This design was run with a modified .lib file in place of the original IHP SG13G2 PDK's. Gate delays, capacitances and power were changed (see the excerpt below), so these are not the results of the original IHP SG13G2. The PDK's .lef, .gds and wire RC files are unchanged.

===== src/rtl/mem_spi_flash_responder.sv =====
// SPI NOR-flash style responder backed by a small byte array.
// Speaks single-bit READ/PAGE PROGRAM, status read/write and quad output read.
//
// Ports:
//   clk, rst_n        system clock, synchronous active-low reset
//   in_sclk, in_cs_n  SPI clock (mode 0) and chip select from the controller
//   in_io[3:0]        controller-driven IO0..IO3 (IO0 = MOSI)
//   out_io[3:0]       responder-driven IO0..IO3 (IO1 = MISO in single mode)
//   out_io_ena[3:0]   per-pin output enable
`timescale 1ns/1ps
module mem_spi_flash_responder #(
    parameter int unsigned MEM_ADDR_W   = 8,
    parameter int unsigned DUMMY_CYCLES = 8
) (
    input  logic       clk,
    input  logic       rst_n,
    input  logic       in_sclk,
    input  logic       in_cs_n,
    input  logic [3:0] in_io,
    output logic [3:0] out_io,
    output logic [3:0] out_io_ena
);

    localparam int unsigned MEM_DEPTH = 1 << MEM_ADDR_W;
    localparam int unsigned BIT_CNT_W = 5;
    localparam int unsigned DCNT_W    = (DUMMY_CYCLES < 2) ? 1 : $clog2(DUMMY_CYCLES);
    localparam int unsigned PAGE_W    = (MEM_ADDR_W < 8) ? MEM_ADDR_W : 8;
    localparam logic [MEM_ADDR_W-1:0] PAGE_MASK = MEM_ADDR_W'((1 << PAGE_W) - 1);
    localparam logic [DCNT_W-1:0]     DCNT_LAST = DCNT_W'(DUMMY_CYCLES - 1);

    localparam logic [7:0] OP_WREN  = 8'h06;
    localparam logic [7:0] OP_WRDI  = 8'h04;
    localparam logic [7:0] OP_RDSR1 = 8'h05;
    localparam logic [7:0] OP_RDSR2 = 8'h35;
    localparam logic [7:0] OP_WRSR2 = 8'h31;
    localparam logic [7:0] OP_READ  = 8'h03;
    localparam logic [7:0] OP_PP    = 8'h02;
    localparam logic [7:0] OP_QREAD = 8'h6B;

    typedef enum logic [2:0] {
        S_IDLE,
        S_CMD,
        S_ADDR,
        S_DUMMY,
        S_DATA_OUT,
        S_DATA_IN,
        S_STAT_OUT,
        S_IGNORE
    } state_t;

    state_t r_state;
    state_t w_state_nxt;

    logic [1:0]            r_sclk_sync;
    logic [1:0]            r_cs_sync;
    logic [3:0]            r_io_sync0;
    logic [3:0]            r_io_sync1;
    logic                  r_sclk_prev;
    logic                  r_cs_prev;

    logic [23:0]           r_shift;
    logic [BIT_CNT_W-1:0]  r_bit_cnt;
    logic [DCNT_W-1:0]     r_dcnt;
    logic [2:0]            r_tx_idx;
    logic [7:0]            r_opcode;
    logic [MEM_ADDR_W-1:0] r_addr;
    logic                  r_wel;
    logic                  r_qe;
    logic                  r_extra;
    logic [3:0]            r_out_io;
    logic [3:0]            r_out_ena;
    logic [7:0]            r_mem [MEM_DEPTH];

    logic                  w_sclk_rise;
    logic                  w_sclk_fall;
    logic                  w_cs_rise;
    logic                  w_cs_fall;
    logic                  w_mosi;
    logic                  w_unused_io;
    logic [23:0]           w_shift_in;
    logic [7:0]            w_rx_byte;
    logic [7:0]            w_mem_byte;
    logic [7:0]            w_status;
    logic [MEM_ADDR_W-1:0] w_pp_next_addr;
    logic [3:0]            w_ena_nxt;

    // Input synchronizers; CS and SCLK reset low so that a transaction already
    // in flight at reset release never produces a spurious CS falling edge.
    always_ff @(posedge clk) begin
        if (!rst_n) begin
            r_sclk_sync <= 2'b00;
            r_cs_sync   <= 2'b00;
            r_io_sync0  <= 4'b0000;
            r_io_sync1  <= 4'b0000;
            r_sclk_prev <= 1'b0;
            r_cs_prev   <= 1'b0;
        end else begin
            r_sclk_sync <= {r_sclk_sync[0], in_sclk};
            r_cs_sync   <= {r_cs_sync[0], in_cs_n};
            r_io_sync0  <= in_io;
            r_io_sync1  <= r_io_sync0;
            r_sclk_prev <= r_sclk_sync[1];
            r_cs_prev   <= r_cs_sync[1];
        end
    end

    assign w_sclk_rise = r_sclk_sync[1] & ~r_sclk_prev;
    assign w_sclk_fall = ~r_sclk_sync[1] & r_sclk_prev;
    assign w_cs_rise   = r_cs_sync[1] & ~r_cs_prev;
    assign w_cs_fall   = ~r_cs_sync[1] & r_cs_prev;
    assign w_mosi      = r_io_sync1[0];
    // IO1..IO3 are synchronized but carry nothing this responder consumes.
    assign w_unused_io = ^r_io_sync1[3:1];

    assign w_shift_in     = {r_shift[22:0], w_mosi};
    assign w_rx_byte      = w_shift_in[7:0];
    assign w_mem_byte     = r_mem[r_addr];
    assign w_status       = (r_opcode == OP_RDSR1) ? {6'b0, r_wel, 1'b0} : {6'b0, r_qe, 1'b0};
    // Page program wraps inside the 256-byte page, upper address bits held.
    assign w_pp_next_addr = (r_addr & ~PAGE_MASK) | ((r_addr + MEM_ADDR_W'(1)) & PAGE_MASK);

    // State register
    always_ff @(posedge clk) begin
        if (!rst_n) begin
            r_state <= S_IDLE;
        end else begin
            r_state <= w_state_nxt;
        end
    end

    // Next-state and next output-enable; CS rising overrides any SCLK edge.
    always_comb begin
        w_state_nxt = r_state;
        w_ena_nxt   = 4'b0000;
        if (w_cs_rise) begin
            w_state_nxt = S_IDLE;
        end else begin
            case (r_state)
                S_IDLE: begin
                    if (w_cs_fall) w_state_nxt = S_CMD;
                end
                S_CMD: begin
                    if (w_sclk_rise && r_bit_cnt == BIT_CNT_W'(7)) begin
                        case (w_rx_byte)
                            OP_RDSR1, OP_RDSR2: w_state_nxt = S_STAT_OUT;
                            OP_WRSR2:           w_state_nxt = S_DATA_IN;
                            OP_READ, OP_PP:     w_state_nxt = S_ADDR;
                            OP_QREAD:           w_state_nxt = r_qe ? S_ADDR : S_IGNORE;
                            default:            w_state_nxt = S_IGNORE;
                        endcase
                    end
                end
                S_ADDR: begin
                    if (w_sclk_rise && r_bit_cnt == BIT_CNT_W'(23)) begin
                        case (r_opcode)
                            OP_QREAD: w_state_nxt = (DUMMY_CYCLES == 0) ? S_DATA_OUT : S_DUMMY;
                            OP_READ:  w_state_nxt = S_DATA_OUT;
                            default:  w_state_nxt = S_DATA_IN;
                        endcase
                    end
                end
                S_DUMMY: begin
                    if (w_sclk_rise && r_dcnt == DCNT_LAST) w_state_nxt = S_DATA_OUT;
                end
                default: ;
            endcase
        end

        case (w_state_nxt)
            S_STAT_OUT: w_ena_nxt = 4'b0010;
            S_DATA_OUT: w_ena_nxt = (r_opcode == OP_QREAD) ? 4'b1111 : 4'b0010;
            default:    w_ena_nxt = 4'b0000;
        endcase
    end

    // Datapath: shift-in on SCLK rise, shift-out on SCLK fall, commit on CS rise.
    always_ff @(posedge clk) begin
        if (!rst_n) begin
            r_shift   <= '0;
            r_bit_cnt <= '0;
            r_dcnt    <= '0;
            r_tx_idx  <= '0;
            r_opcode  <= '0;
            r_addr    <= '0;
            r_wel     <= 1'b0;
            r_qe      <= 1'b0;
            r_extra   <= 1'b0;
            r_out_io  <= 4'b0000;
            r_out_ena <= 4'b0000;
            for (int i = 0; i < MEM_DEPTH; i++) begin
                r_mem[i] <= 8'hFF;
            end
        end else begin
            r_out_ena <= w_ena_nxt;
            if (w_cs_rise) begin
                // r_opcode is zero unless a full opcode byte was decoded.
                case (r_opcode)
                    OP_WREN:         if (!r_extra) r_wel <= 1'b1;
                    OP_WRDI:         if (!r_extra) r_wel <= 1'b0;
                    OP_PP, OP_WRSR2: r_wel <= 1'b0;
                    default: ;
                endcase
                r_bit_cnt <= '0;
            end else if (r_state == S_IDLE && w_cs_fall) begin
                r_opcode  <= '0;
                r_bit_cnt <= '0;
                r_dcnt    <= '0;
                r_tx_idx  <= '0;
                r_extra   <= 1'b0;
            end else if (w_sclk_rise) begin
                case (r_state)
                    S_CMD: begin
                        r_shift   <= w_shift_in;
                        r_bit_cnt <= r_bit_cnt + BIT_CNT_W'(1);
                        if (r_bit_cnt == BIT_CNT_W'(7)) begin
                            r_opcode  <= w_rx_byte;
                            r_bit_cnt <= '0;
                            r_tx_idx  <= '0;
                        end
                    end
                    S_ADDR: begin
                        r_shift   <= w_shift_in;
                        r_bit_cnt <= r_bit_cnt + BIT_CNT_W'(1);
                        if (r_bit_cnt == BIT_CNT_W'(23)) begin
                            r_addr    <= w_shift_in[MEM_ADDR_W-1:0];
                            r_bit_cnt <= '0;
                            r_dcnt    <= '0;
                            r_tx_idx  <= '0;
                        end
                    end
                    S_DUMMY: begin
                        r_dcnt <= r_dcnt + DCNT_W'(1);
                    end
                    S_DATA_IN: begin
                        r_shift   <= w_shift_in;
                        r_bit_cnt <= r_bit_cnt + BIT_CNT_W'(1);
                        if (r_bit_cnt == BIT_CNT_W'(7)) begin
                            r_bit_cnt <= '0;
                            r_extra   <= 1'b1;
                            if (r_opcode == OP_PP) begin
                                if (r_wel) r_mem[r_addr] <= w_mem_byte & w_rx_byte;
                                r_addr <= w_pp_next_addr;
                            end else if (r_wel && !r_extra) begin
                                r_qe <= w_rx_byte[1];
                            end
                        end
                    end
                    S_IGNORE: begin
                        // Any bit past the opcode disqualifies WREN/WRDI.
                        r_extra <= 1'b1;
                    end
                    default: ;
                endcase
            end else if (w_sclk_fall) begin
                case (r_state)
                    S_DATA_OUT: begin
                        r_tx_idx <= r_tx_idx + 3'(1);
                        if (r_opcode == OP_QREAD) begin
                            r_out_io <= r_tx_idx[0] ? w_mem_byte[3:0] : w_mem_byte[7:4];
                            if (r_tx_idx[0]) r_addr <= r_addr + MEM_ADDR_W'(1);
                        end else begin
                            r_out_io <= {2'b00, w_mem_byte[~r_tx_idx], 1'b0};
                            if (r_tx_idx == 3'd7) r_addr <= r_addr + MEM_ADDR_W'(1);
                        end
                    end
                    S_STAT_OUT: begin
                        r_out_io <= {2'b00, w_status[~r_tx_idx], 1'b0};
                        r_tx_idx <= r_tx_idx + 3'(1);
                    end
                    default: ;
                endcase
            end
            // Pins are released and quiet whenever the drivers are off.
            if (w_ena_nxt == 4'b0000) r_out_io <= 4'b0000;
        end
    end

    assign out_io     = r_out_io;
    assign out_io_ena = r_out_ena;

endmodule


===== config.mk =====
export PLATFORM = ihp-sg13g2
export DESIGN_NAME = mem_spi_flash_responder
export DESIGN_NICKNAME = d
export VERILOG_FILES = /design/src/rtl/mem_spi_flash_responder.sv
export SDC_FILE = /design/constraint.sdc
export NUM_CORES = 2
export LEC_CHECK = 0
export BUFFER_PORTS_ARGS = -buffer_cell sg13g2_buf_2
export CAP_MARGIN = 0
export CORE_MARGIN = 20
export CORE_UTILIZATION = 40
export CTS_BUF_LIST = sg13g2_buf_4 sg13g2_buf_8
export CTS_CLUSTER_DIAMETER = 40
export DETAILED_ROUTE_END_ITERATION = 7
export HOLD_SLACK_MARGIN = 0.02
export LIB_FILES = /design/modified/sg13g2_stdcell_typ_1p20V_25C.lib
export SYNTH_ARGS = -nofsm -noshare
export SYNTH_HDL_FRONTEND = slang
export SYNTH_SLANG_ARGS = --single-unit
export TNS_END_PERCENT = 30

===== constraint.sdc =====
create_clock -name clk -period 1.7 [get_ports clk]
set_input_delay 0.17 -clock clk [delete_from_list [all_inputs] [get_ports clk]]
set_output_delay 0.17 -clock clk [all_outputs]
set_load 0.005 [all_outputs]

===== ihp-sg13g2_excerpts/config.mk =====
# From ihp-sg13g2/config.mk (excerpt)
# The design's config.mk overrides what is set with ?=.
export DONT_USE_CELLS += \
sg13g2_lgcp_1 \
sg13g2_sighold \
sg13g2_slgcp_1 \
sg13g2_dfrbp_2
export MIN_ROUTING_LAYER    ?= Metal2
export MAX_ROUTING_LAYER    ?= Metal5

===== ihp-sg13g2_excerpts/tech.lef =====
# From ihp-sg13g2/lef/sg13g2_tech.lef (excerpt)
LAYER Metal2
  TYPE ROUTING ;
  DIRECTION VERTICAL ;
  PITCH 0.48 ;
  WIDTH 0.20 ;
END Metal2
LAYER Metal3
  TYPE ROUTING ;
  DIRECTION HORIZONTAL ;
  PITCH 0.42 ;
  WIDTH 0.20 ;
END Metal3
LAYER Metal4
  TYPE ROUTING ;
  DIRECTION VERTICAL ;
  PITCH 0.48 ;
  WIDTH 0.20 ;
END Metal4
LAYER Metal5
  TYPE ROUTING ;
  DIRECTION HORIZONTAL ;
  PITCH 0.42 ;
  WIDTH 0.20 ;
END Metal5
# From ihp-sg13g2/lef/sg13g2_stdcell.lef (excerpt)
SITE CoreSite
  CLASS CORE ;
  SIZE 0.48 BY 3.78 ;
END CoreSite

===== ihp-sg13g2_excerpts/setRC.tcl =====
# From ihp-sg13g2/setRC.tcl (excerpt)
# Resistance in kohm and capacitance in pF, per um of wire. Final timing uses extracted values instead.
set_layer_rc -layer Metal2 -resistance 2.53519E-03 -capacitance 1.69121E-04
set_layer_rc -layer Metal3 -resistance 1.54329E-03 -capacitance 1.82832E-04
set_layer_rc -layer Metal4 -resistance 6.31424E-04 -capacitance 1.66454E-04
set_layer_rc -layer Metal5 -resistance 6.84051E-04 -capacitance 8.57431E-05
set_wire_rc -signal -resistance 2.07259E-03 -capacitance 1.73072E-04
set_wire_rc -clock -resistance 2.48603E-03 -capacitance 1.44812E-04

===== ihp-sg13g2_excerpts/modified/cells.lib =====
/* modified .lib (not the original values) */
/* Excerpt of the modified library that the flow read. It holds, for a selection of cell families,
   the type with the most total area after synthesis. It also covers part of the worst setup path
   after synthesis. Delay tables are given for some arcs of that path, cut to the rows and columns
   near its slews and loads. Where several tables fit an arc's edges, the slowest sets its delay;
   tables that set no delay on this path are left out. The other tables are samples, cut to their
   first index points. Other cells, attributes and tables are omitted. */
/* /design/modified/sg13g2_stdcell_typ_1p20V_25C.lib (modified) */
library (sg13g2_stdcell_typ_1p20V_25C) {
  delay_model : table_lookup;
  capacitive_load_unit (1,pf);
  leakage_power_unit : "1pW";
  time_unit : "1ns";
  voltage_unit : "1V";
  nom_voltage : 1.2;
  power_lut_template (POWER_7x7ds1) {
    variable_1 : input_transition_time;
    variable_2 : total_output_net_capacitance;
  }
  lu_table_template (TIMING_DELAY_7x7ds1) {
    variable_1 : input_net_transition;
    variable_2 : total_output_net_capacitance;
  }
  power_lut_template (passive_POWER_7x1ds1) {
    variable_1 : input_transition_time;
  }
  cell (sg13g2_a21oi_1) {
    area : 9.072;
    cell_leakage_power : 90.4368;
    pin (Y) {
      direction : "output";
      function : "!((A1*A2)+B1)";
    }
    pin (A1) {
      direction : "input";
      capacitance : 0.0039181;
    }
    pin (A2) {
      direction : "input";
      capacitance : 0.00396434;
    }
    pin (B1) {
      direction : "input";
      capacitance : 0.00374178;
    }
  }
  cell (sg13g2_a221oi_1) {
    area : 14.5152;
    pin (Y) {
      direction : "output";
      function : "!((A1*A2)+(B1*B2)+C1)";
      timing () {
        related_pin : "B1";
        timing_sense : negative_unate;
        timing_type : combinational;
        when : "(A1 * !A2 * B2 * !C1)";
        cell_rise (TIMING_DELAY_7x7ds1) {
          index_1 ("0.0186, 0.0966, 0.174");
          index_2 ("0.001, 0.0234, 0.039");
          values ( \
            "0.0744398, 0.231061, 0.338354", \
            "0.0952419, 0.254241, 0.362", \
            "0.110437, 0.274495, 0.382524" \
          );
        }
      }
    }
    pin (A1) {
      direction : "input";
      capacitance : 0.00385652;
    }
    pin (A2) {
      direction : "input";
      capacitance : 0.00390321;
    }
    pin (B1) {
      direction : "input";
      capacitance : 0.00380189;
    }
    pin (B2) {
      direction : "input";
      capacitance : 0.00392677;
    }
    pin (C1) {
      direction : "input";
      capacitance : 0.00371267;
    }
  }
  cell (sg13g2_and2_1) {
    area : 9.072;
    cell_leakage_power : 71.5572;
    pin (X) {
      direction : "output";
      function : "(A*B)";
      timing () {
        related_pin : "B";
        timing_sense : positive_unate;
        timing_type : combinational;
        cell_fall (TIMING_DELAY_7x7ds1) {
          index_1 ("0.0966, 0.174");
          index_2 ("0.001, 0.0234, 0.039");
          values ( \
            "0.0720508, 0.114713, 0.140758", \
            "0.0894379, 0.133097, 0.159232" \
          );
        }
      }
    }
    pin (A) {
      direction : "input";
      capacitance : 0.00266969;
    }
    pin (B) {
      direction : "input";
      capacitance : 0.00266293;
    }
  }
  cell (sg13g2_buf_16) {
    area : 45.36;
    pin (X) {
      direction : "output";
      function : "A";
      timing () {
        related_pin : "A";
        timing_sense : positive_unate;
        timing_type : combinational;
        cell_fall (TIMING_DELAY_7x7ds1) {
          index_1 ("0.0186, 0.0966");
          index_2 ("0.001, 0.3744");
          values ( \
            "0.0637541, 0.130856", \
            "0.101159, 0.169567" \
          );
        }
      }
    }
    pin (A) {
      direction : "input";
      capacitance : 0.0194369;
    }
  }
  cell (sg13g2_buf_8) {
    area : 23.5872;
    cell_leakage_power : 706.544;
    pin (X) {
      direction : "output";
      function : "A";
    }
    pin (A) {
      direction : "input";
      capacitance : 0.00976499;
    }
  }
  cell (sg13g2_dfrbpq_1) {
    area : 48.9888;
    cell_leakage_power : 530.937;
    pin (Q) {
      direction : "output";
      function : "IQ";
      timing () {
        related_pin : "CLK";
        timing_sense : non_unate;
        timing_type : rising_edge;
        cell_rise (TIMING_DELAY_7x7ds1) {
          index_1 ("0.0186, 0.0966");
          index_2 ("0.001, 0.0234");
          values ( \
            "0.171943, 0.243712", \
            "0.213271, 0.285672" \
          );
        }
      }
    }
    pin (CLK) {
      direction : "input";
      capacitance : 0.00360058;
      internal_power () {
        rise_power (passive_POWER_7x1ds1) {
          index_1 ("0.0186, 0.0966");
          values ( \
            "0.0132562, 0.0127926" \
          );
        }
      }
    }
    pin (D) {
      direction : "input";
      capacitance : 0.00184551;
    }
    pin (RESET_B) {
      direction : "input";
      capacitance : 0.00661266;
    }
    ff (IQ,IQN) {
      clear : "RESET_B'";
      clocked_on : "CLK";
      next_state : "D";
    }
  }
  cell (sg13g2_inv_1) {
    area : 5.4432;
    cell_leakage_power : 58.593;
    pin (Y) {
      direction : "output";
      function : "!(A)";
      timing () {
        related_pin : "A";
        timing_sense : negative_unate;
        timing_type : combinational;
        cell_rise (TIMING_DELAY_7x7ds1) {
          index_1 ("0.0186, 0.0966");
          index_2 ("0.001, 0.0234, 0.039");
          values ( \
            "0.0141896, 0.0585789, 0.0884145", \
            "0.027485, 0.0878915, 0.118916" \
          );
        }
      }
    }
    pin (A) {
      direction : "input";
      capacitance : 0.00358431;
    }
  }
  cell (sg13g2_mux4_1) {
    area : 38.1024;
    cell_leakage_power : 260.386;
    pin (X) {
      direction : "output";
      function : "(A0*(!S0*!S1))+(A1*(S0*!S1))+(A2*(!S0*S1))+(A3*(S0*S1))";
      timing () {
        related_pin : "S0";
        timing_sense : negative_unate;
        timing_type : combinational;
        when : "(A2 * !A3 * S1)";
        cell_fall (TIMING_DELAY_7x7ds1) {
          index_1 ("0.0186, 0.0966");
          index_2 ("0.001, 0.0234");
          values ( \
            "0.175352, 0.248201", \
            "0.210985, 0.283708" \
          );
        }
      }
      internal_power () {
        related_pin : "S1";
        rise_power (POWER_7x7ds1) {
          index_1 ("0.0186, 0.0966, 0.174");
          index_2 ("0.001, 0.0234");
          values ( \
            "0.00646973, 0.00673003", \
            "0.00672499, 0.00704027", \
            "0.00696158, 0.00720005" \
          );
        }
      }
    }
    pin (A0) {
      direction : "input";
      capacitance : 0.00275458;
    }
    pin (A1) {
      direction : "input";
      capacitance : 0.00273214;
    }
    pin (A2) {
      direction : "input";
      capacitance : 0.00275324;
    }
    pin (A3) {
      direction : "input";
      capacitance : 0.00281438;
    }
    pin (S0) {
      direction : "input";
      capacitance : 0.00816629;
    }
    pin (S1) {
      direction : "input";
      capacitance : 0.00496787;
    }
  }
  cell (sg13g2_nand2b_1) {
    area : 9.072;
    cell_leakage_power : 109.325;
    pin (Y) {
      direction : "output";
      function : "!(!A_N*B)";
    }
    pin (A_N) {
      direction : "input";
      capacitance : 0.00295968;
    }
    pin (B) {
      direction : "input";
      capacitance : 0.00399349;
    }
  }
  cell (sg13g2_nand4_1) {
    area : 10.8864;
    pin (Y) {
      direction : "output";
      function : "!(A*B*C*D)";
      timing () {
        related_pin : "A";
        timing_sense : negative_unate;
        timing_type : combinational;
        cell_fall (TIMING_DELAY_7x7ds1) {
          index_1 ("0.0186, 0.0966");
          index_2 ("0.001, 0.0234");
          values ( \
            "0.0479994, 0.198416", \
            "0.0699584, 0.226381" \
          );
        }
      }
    }
    pin (A) {
      direction : "input";
      capacitance : 0.00378976;
    }
    pin (B) {
      direction : "input";
      capacitance : 0.00397365;
    }
    pin (C) {
      direction : "input";
      capacitance : 0.00399837;
    }
    pin (D) {
      direction : "input";
      capacitance : 0.00395913;
    }
  }
  cell (sg13g2_nor2_1) {
    area : 7.2576;
    cell_leakage_power : 74.6312;
    pin (Y) {
      direction : "output";
      function : "!(A+B)";
      timing () {
        related_pin : "A";
        timing_sense : negative_unate;
        timing_type : combinational;
        cell_rise (TIMING_DELAY_7x7ds1) {
          index_1 ("0.0186, 0.0966");
          index_2 ("0.001, 0.0234, 0.039");
          values ( \
            "0.029783, 0.122771, 0.186514", \
            "0.0465835, 0.144868, 0.208826" \
          );
        }
      }
      internal_power () {
        related_pin : "B";
        rise_power (POWER_7x7ds1) {
          index_1 ("0.0186, 0.0966, 0.174");
          index_2 ("0.001, 0.0234");
          values ( \
            "0.00294143, 0.0034916", \
            "0.00283158, 0.00315806", \
            "0.0030345, 0.00312893" \
          );
        }
      }
    }
    pin (A) {
      direction : "input";
      capacitance : 0.00380085;
    }
    pin (B) {
      direction : "input";
      capacitance : 0.00364882;
    }
  }
  cell (sg13g2_o21ai_1) {
    area : 9.072;
    cell_leakage_power : 78.5168;
    pin (Y) {
      direction : "output";
      function : "!((A1+A2)*B1)";
      timing () {
        related_pin : "A1";
        timing_sense : negative_unate;
        timing_type : combinational;
        cell_rise (TIMING_DELAY_7x7ds1) {
          index_1 ("0.0186, 0.0966, 0.174");
          index_2 ("0.001, 0.0234, 0.039");
          values ( \
            "0.0608258, 0.203501, 0.301195", \
            "0.086767, 0.232989, 0.330942", \
            "0.103634, 0.258226, 0.356537" \
          );
        }
      }
    }
    pin (A1) {
      direction : "input";
      capacitance : 0.00445045;
    }
    pin (A2) {
      direction : "input";
      capacitance : 0.00440959;
    }
    pin (B1) {
      direction : "input";
      capacitance : 0.00423671;
    }
  }
  cell (sg13g2_or2_1) {
    area : 9.072;
    cell_leakage_power : 90.767;
    pin (X) {
      direction : "output";
      function : "(A+B)";
    }
    pin (A) {
      direction : "input";
      capacitance : 0.00227125;
    }
    pin (B) {
      direction : "input";
      capacitance : 0.00211335;
    }
  }
  cell (sg13g2_or3_1) {
    area : 12.7008;
    pin (X) {
      direction : "output";
      function : "(A+B+C)";
      timing () {
        related_pin : "C";
        timing_sense : positive_unate;
        timing_type : combinational;
        cell_rise (TIMING_DELAY_7x7ds1) {
          index_1 ("0.0186, 0.0966");
          index_2 ("0.001, 0.0234, 0.039");
          values ( \
            "0.0417356, 0.0906663, 0.122712", \
            "0.0685589, 0.118154, 0.150301" \
          );
        }
      }
    }
    pin (A) {
      direction : "input";
      capacitance : 0.00238669;
    }
    pin (B) {
      direction : "input";
      capacitance : 0.00232542;
    }
    pin (C) {
      direction : "input";
      capacitance : 0.00221083;
    }
  }
  cell (sg13g2_tiehi) {
    area : 7.2576;
    cell_leakage_power : 61.5501;
    pin (L_HI) {
      direction : "output";
      function : "1";
    }
  }
  cell (sg13g2_xnor2_1) {
    area : 14.5152;
    cell_leakage_power : 107.122;
    pin (Y) {
      direction : "output";
      function : "!(A^B)";
      timing () {
        related_pin : "A";
        timing_sense : non_unate;
        timing_type : combinational;
        cell_rise (TIMING_DELAY_7x7ds1) {
          index_1 ("0.0186, 0.0966, 0.174");
          index_2 ("0.001, 0.0234");
          values ( \
            "0.0451488, 0.154724", \
            "0.0680084, 0.181424", \
            "0.0822092, 0.204485" \
          );
        }
      }
    }
    pin (A) {
      direction : "input";
      capacitance : 0.00567801;
    }
    pin (B) {
      direction : "input";
      capacitance : 0.00513919;
    }
  }
}

# results with the modified .lib
# The excerpt's cells in the synthesized netlist
# cell_type count area_um2
set synth_cell_usage {}
lappend synth_cell_usage {dfrbpq_1 2110 103366.4}
lappend synth_cell_usage {mux4_1 477 18174.8}
lappend synth_cell_usage {nor2_1 2454 17810.2}
lappend synth_cell_usage {a21oi_1 1353 12274.4}
lappend synth_cell_usage {buf_8 378 8916.0}
lappend synth_cell_usage {nand2b_1 883 8010.6}
lappend synth_cell_usage {buf_16 127 5760.7}
lappend synth_cell_usage {o21ai_1 121 1097.7}
lappend synth_cell_usage {a221oi_1 58 841.9}
lappend synth_cell_usage {nand4_1 42 457.2}
lappend synth_cell_usage {and2_1 39 353.8}
lappend synth_cell_usage {or2_1 22 199.6}
lappend synth_cell_usage {inv_1 34 185.1}
lappend synth_cell_usage {xnor2_1 6 87.1}
lappend synth_cell_usage {or3_1 5 63.5}
lappend synth_cell_usage {tiehi 1 7.3}
lappend synth_cell_usage {{other types (22)} 2476 32423.4}
lappend synth_cell_usage {total 10586 210029.6}

# Cell delays on the worst setup path before layout
# No wires, ideal clock.
dict set report synth_path_start {
  path_kind {reg2reg}
  launch_clock_arrival_ns 0.0000
}
# cell_type pins edges input_transition_ns fanout output_load_pF cell_delay_ns
set synth_arcs {}
lappend synth_arcs {dfrbpq_1 {CLK to Q} {rise to rise} 0.0000 1 0.0198 0.2221}
lappend synth_arcs {buf_16 {A to X} {rise to rise} 0.0981 5 0.0890 0.1129}
lappend synth_arcs {buf_16 {A to X} {rise to rise} 0.0394 7 0.1187 0.0903}
lappend synth_arcs {buf_16 {A to X} {rise to rise} 0.0443 10 0.1227 0.0935}
lappend synth_arcs {mux4_1 {S0 to X} {rise to fall} 0.0454 1 0.0028 0.1935}
lappend synth_arcs {mux2_1 {A1 to X} {fall to fall} 0.0342 1 0.0027 0.0981}
lappend synth_arcs {mux4_1 {A1 to X} {fall to fall} 0.0312 1 0.0038 0.1590}
lappend synth_arcs {a221oi_1 {B1 to Y} {fall to rise} 0.0369 1 0.0023 0.0884}
lappend synth_arcs {or3_1 {C to X} {rise to rise} 0.0788 1 0.0038 0.0687}
lappend synth_arcs {nand4_1 {A to Y} {rise to fall} 0.0238 3 0.0104 0.1125}
lappend synth_arcs {and2_1 {B to X} {fall to fall} 0.1258 1 0.0096 0.0951}
lappend synth_arcs {buf_8 {A to X} {fall to fall} 0.0316 4 0.0764 0.0968}
lappend synth_arcs {buf_16 {A to X} {fall to fall} 0.0445 7 0.1338 0.1002}
lappend synth_arcs {buf_16 {A to X} {fall to fall} 0.0417 10 0.0271 0.0796}
lappend synth_arcs {mux2_1 {A0 to X} {fall to fall} 0.0221 1 0.0019 0.0913}
dict set report synth_path_end {
  arrival_ns 1.7021
  required_ns 1.5668
  setup_slack_ns -0.1353
}

# results with the modified .lib
==> reports/metrics.cfg <==
[outcome]
status=complete, but fails checks
violations=max-fanout violations, negative setup slack

[timing]
worst_slew_pin_slew_ps=508.6
fin_ws_ps=-847.8
fin_skew_ps=34.04
fin_crit_ps=2548
finalCritPeriodShare=1.499
drv_fanout=1
slew_viol_final=0
rsz0062_at_grt=yes
max_freq_mhz=392.5
slew_headroom=0.7971
hold_violations=0
setup_viol=2052

[logic_synthesis]
syn_avg_cell_area_sq_um=19.84
synthCells=10590
yosysWarnings=1
seq_area_frac_synth=0.4922
synth_top_area_frac=0.4922
syn_area_sq_mm=0.2100
synth_cell_type_count=38
synth.top_cells.by_area=dfrbpq_1, mux4_1, nor2_1, mux2_1, a21oi_1
synth_top_cell_by_area=dfrbpq_1
synth.most_common_cell=nor2_1
synth_seq_cells=2110
synth_common_cells=nor2_1, dfrbpq_1, a21oi_1
synth_flop_cell=dfrbpq_1

[cts]
cts_buffers=597
clockRootBuffer=buf_8
cts_max_level=7
cts_tree=done
worstSkewPairLatency_ps=610
clkSlewWorstSetupHoldPaths_ps=30
clockBufferDepth=4
cts_sinks=2110

[floorplanning]
io_pins=16
coreArea_sq_mm=0.5202
taps=0
initial_core_util=0.4037
dieArea_sq_mm=0.5847
die_x_um=764.6
placementRows=190
die-height_um=764.6

[grt]
overflow=0
grt_use_total=0.1097
grt_pass1_vias=92080
grt_pass1_wl_um=741000
antenna_found_initial=4
grt_max_degree=17

[critical_path]
cp_max_fo=8
endpoint_kind=flop
worstSetupStartpointType=flop
arrival_ps=3020
required_ps=2170
critPathKind=reg2reg

[routing]
wl_per_cell_um=31.69
wl_metal3_um=235100
first_pass_iters=5
viasPerCell=5.629
wirelength_um=516500
wl_metal4_um=23110
vias=91740
drtAntennaViolNets=0
wl_metal2_um=257400
drtIter0Drc=5406
drcViolationCount=0

[power_and_ir_drop]
p_leak_nw=18450
power_density_mw_per_mm2=498.8
vdd_drop_max_mv=11.12

[min_path]
hp-class=reg2reg

[finish]
num_antenna_cells=0
drive_gt1_frac=0.1976
area_delta_synth_final_pct=28.11
nets=15960
num-fill-cells=28230
stdcell_area_sq_mm=0.2691
utilization=0.5172

[run]
cap_viol_max_count=0

[placed_design]
hpwl_um=400700
routabilityCongestion=0.5159
portBuffers=12
dpl_cell_area_sq_mm=0.2478

[power breakdown]
part | total [mW] | switching (mW) | internal [mW]
combinational | 1.83 | 1.45 | 0.380
clock | 60.2 | 20.4 | 39.8
sequential | 72.2 | 0.00261 | 72.2
[worst paths after layout]
check / slack [ps] / startpoint / to / depth (start not counted)
hold reg to reg: 270 / r_io_sync0[0] / r_io_sync1[0] / 1
hold / removal: 270 / r_io_sync0[0] / r_io_sync1[0] / 1
setup reg to reg: -850 / flop / r_mem[247][6] / 16
setup / recovery: -850 / flop / r_mem[247][6] / 16
[layer usage]
layer | part of all wire | global-route usage | vias up
Metal1 | - | - | 47230
Metal2 | 0.50 | 0.2548 | 42140
Metal3 | 0.46 | 0.1844 | 2314
Metal4 | 0.045 | 0.005651 | 64
Metal5 | 0.0016 | 0.0002562 | -
[placed cells by master, fill, tap and decap left out, drive strengths merged]
master,synthesis,final
nor3,61,61
a21o,8,8
nor2b,42,42
inv,37,273
nand3b,5,5
mux4,477,477
tiehi,1,2110
and4,9,9
o21ai,121,121
a221oi,58,58
or3,5,5
buf,1098,4455
a21oi,1353,1353
mux2,907,907
dlygate4sd3,0,10
nor2,2710,2710
xnor2,6,6
nor4,31,31
or2,22,22
nand2,385,385
nand3,72,72
nand2b,884,884
or4,3,3
nand4,42,42
a22oi,94,94
dfrbpq,2110,2110
and3,6,6
and2,39,39
[metrics by stage]
stage	setup WS, ps	TNS, ps	hold slack, ps	power [mW]	std cells
after floorplan	-94.59	-51560	250.6	74.01	12700
after global placement	-1145	-1958110	261.9	74.49	15290
after detailed placement	-1292	-2214160	263.9	74.49	15290
after CTS	-873.5	-1586400	181.1	133.9	16280
after global routing	-971.5	-1803710	184.3	136.6	16300
final	-847.8	-1528120	272.5	134.2	16300
[cells by family (layout without fill, tap and decap cells)]
kind of cell / count (synthesis) / after routing / synth area share
xor gates and xnor gates: 6 / 6 / 0.0004147
DFF: 2110 / 2110 / 0.4922
other: 1 / 2110 / 0.00003456
buffers and inverters: 1135 / 4738 / 0.09949
muxes: 1384 / 1384 / 0.1649
and+or+nand+nor: 4316 / 4316 / 0.1700
AOI/OAI and AO/OA: 1634 / 1634 / 0.07302
[worst max-delay path, cell delays in order (launching register included)]
cell and delay, ps:
dfrbpq_2 280, buf_8 110, buf_8 110, buf_8 120, buf_8 100, mux4_1 250
mux4_1 190, mux2_2 190, o21ai_1 260, nand4_1 170, and2_2 140, buf_16 110
buf_16 80, buf_8 100, buf_2 140, nor2_2 40, a21oi_1 20
[layout make-up]
| cell class | instances | area [sq um] | share of cell area |
|---|---|---|---|
| tie cells | 2110 | 15310 | 0.05691 |
| inverters | 37 | 208.7 | 0.0007755 |
| repair buffers | 3755 | 44820 | 0.1666 |
| clock buffers | 710 | 16750 | 0.06224 |
| flip-flops and latches | 2110 | 103400 | 0.3842 |
| clock inverters | 236 | 1784 | 0.006629 |
| multi-input cells | 7340 | 86820 | 0.3227 |
[timing repair]
action                                   CTS  global route
setup buffers                             30            22
pin swaps                                 34            27
endpoints found under the setup margin  2052          2065
hold buffers                              10             0
gates resized for setup                  174            80
endpoints found under the hold margin     33             0
gates cloned                               0             0
[registers in the layout, summed over array words and instances (netlist names), named ones only]
register	flops
r_addr	8
r_wel	1
r_cs_prev	1
r_cs_sync	2
r_opcode	8
r_dcnt	3
r_extra	1
r_sclk_prev	1
out_io	4
r_bit_cnt	5
r_sclk_sync	2
out_io_ena	2
r_tx_idx	3
r_io_sync1	1
r_shift	7
r_qe	1
r_mem	2048
r_io_sync0	1
r_state	3
Power figures use the tool's default switching activity.
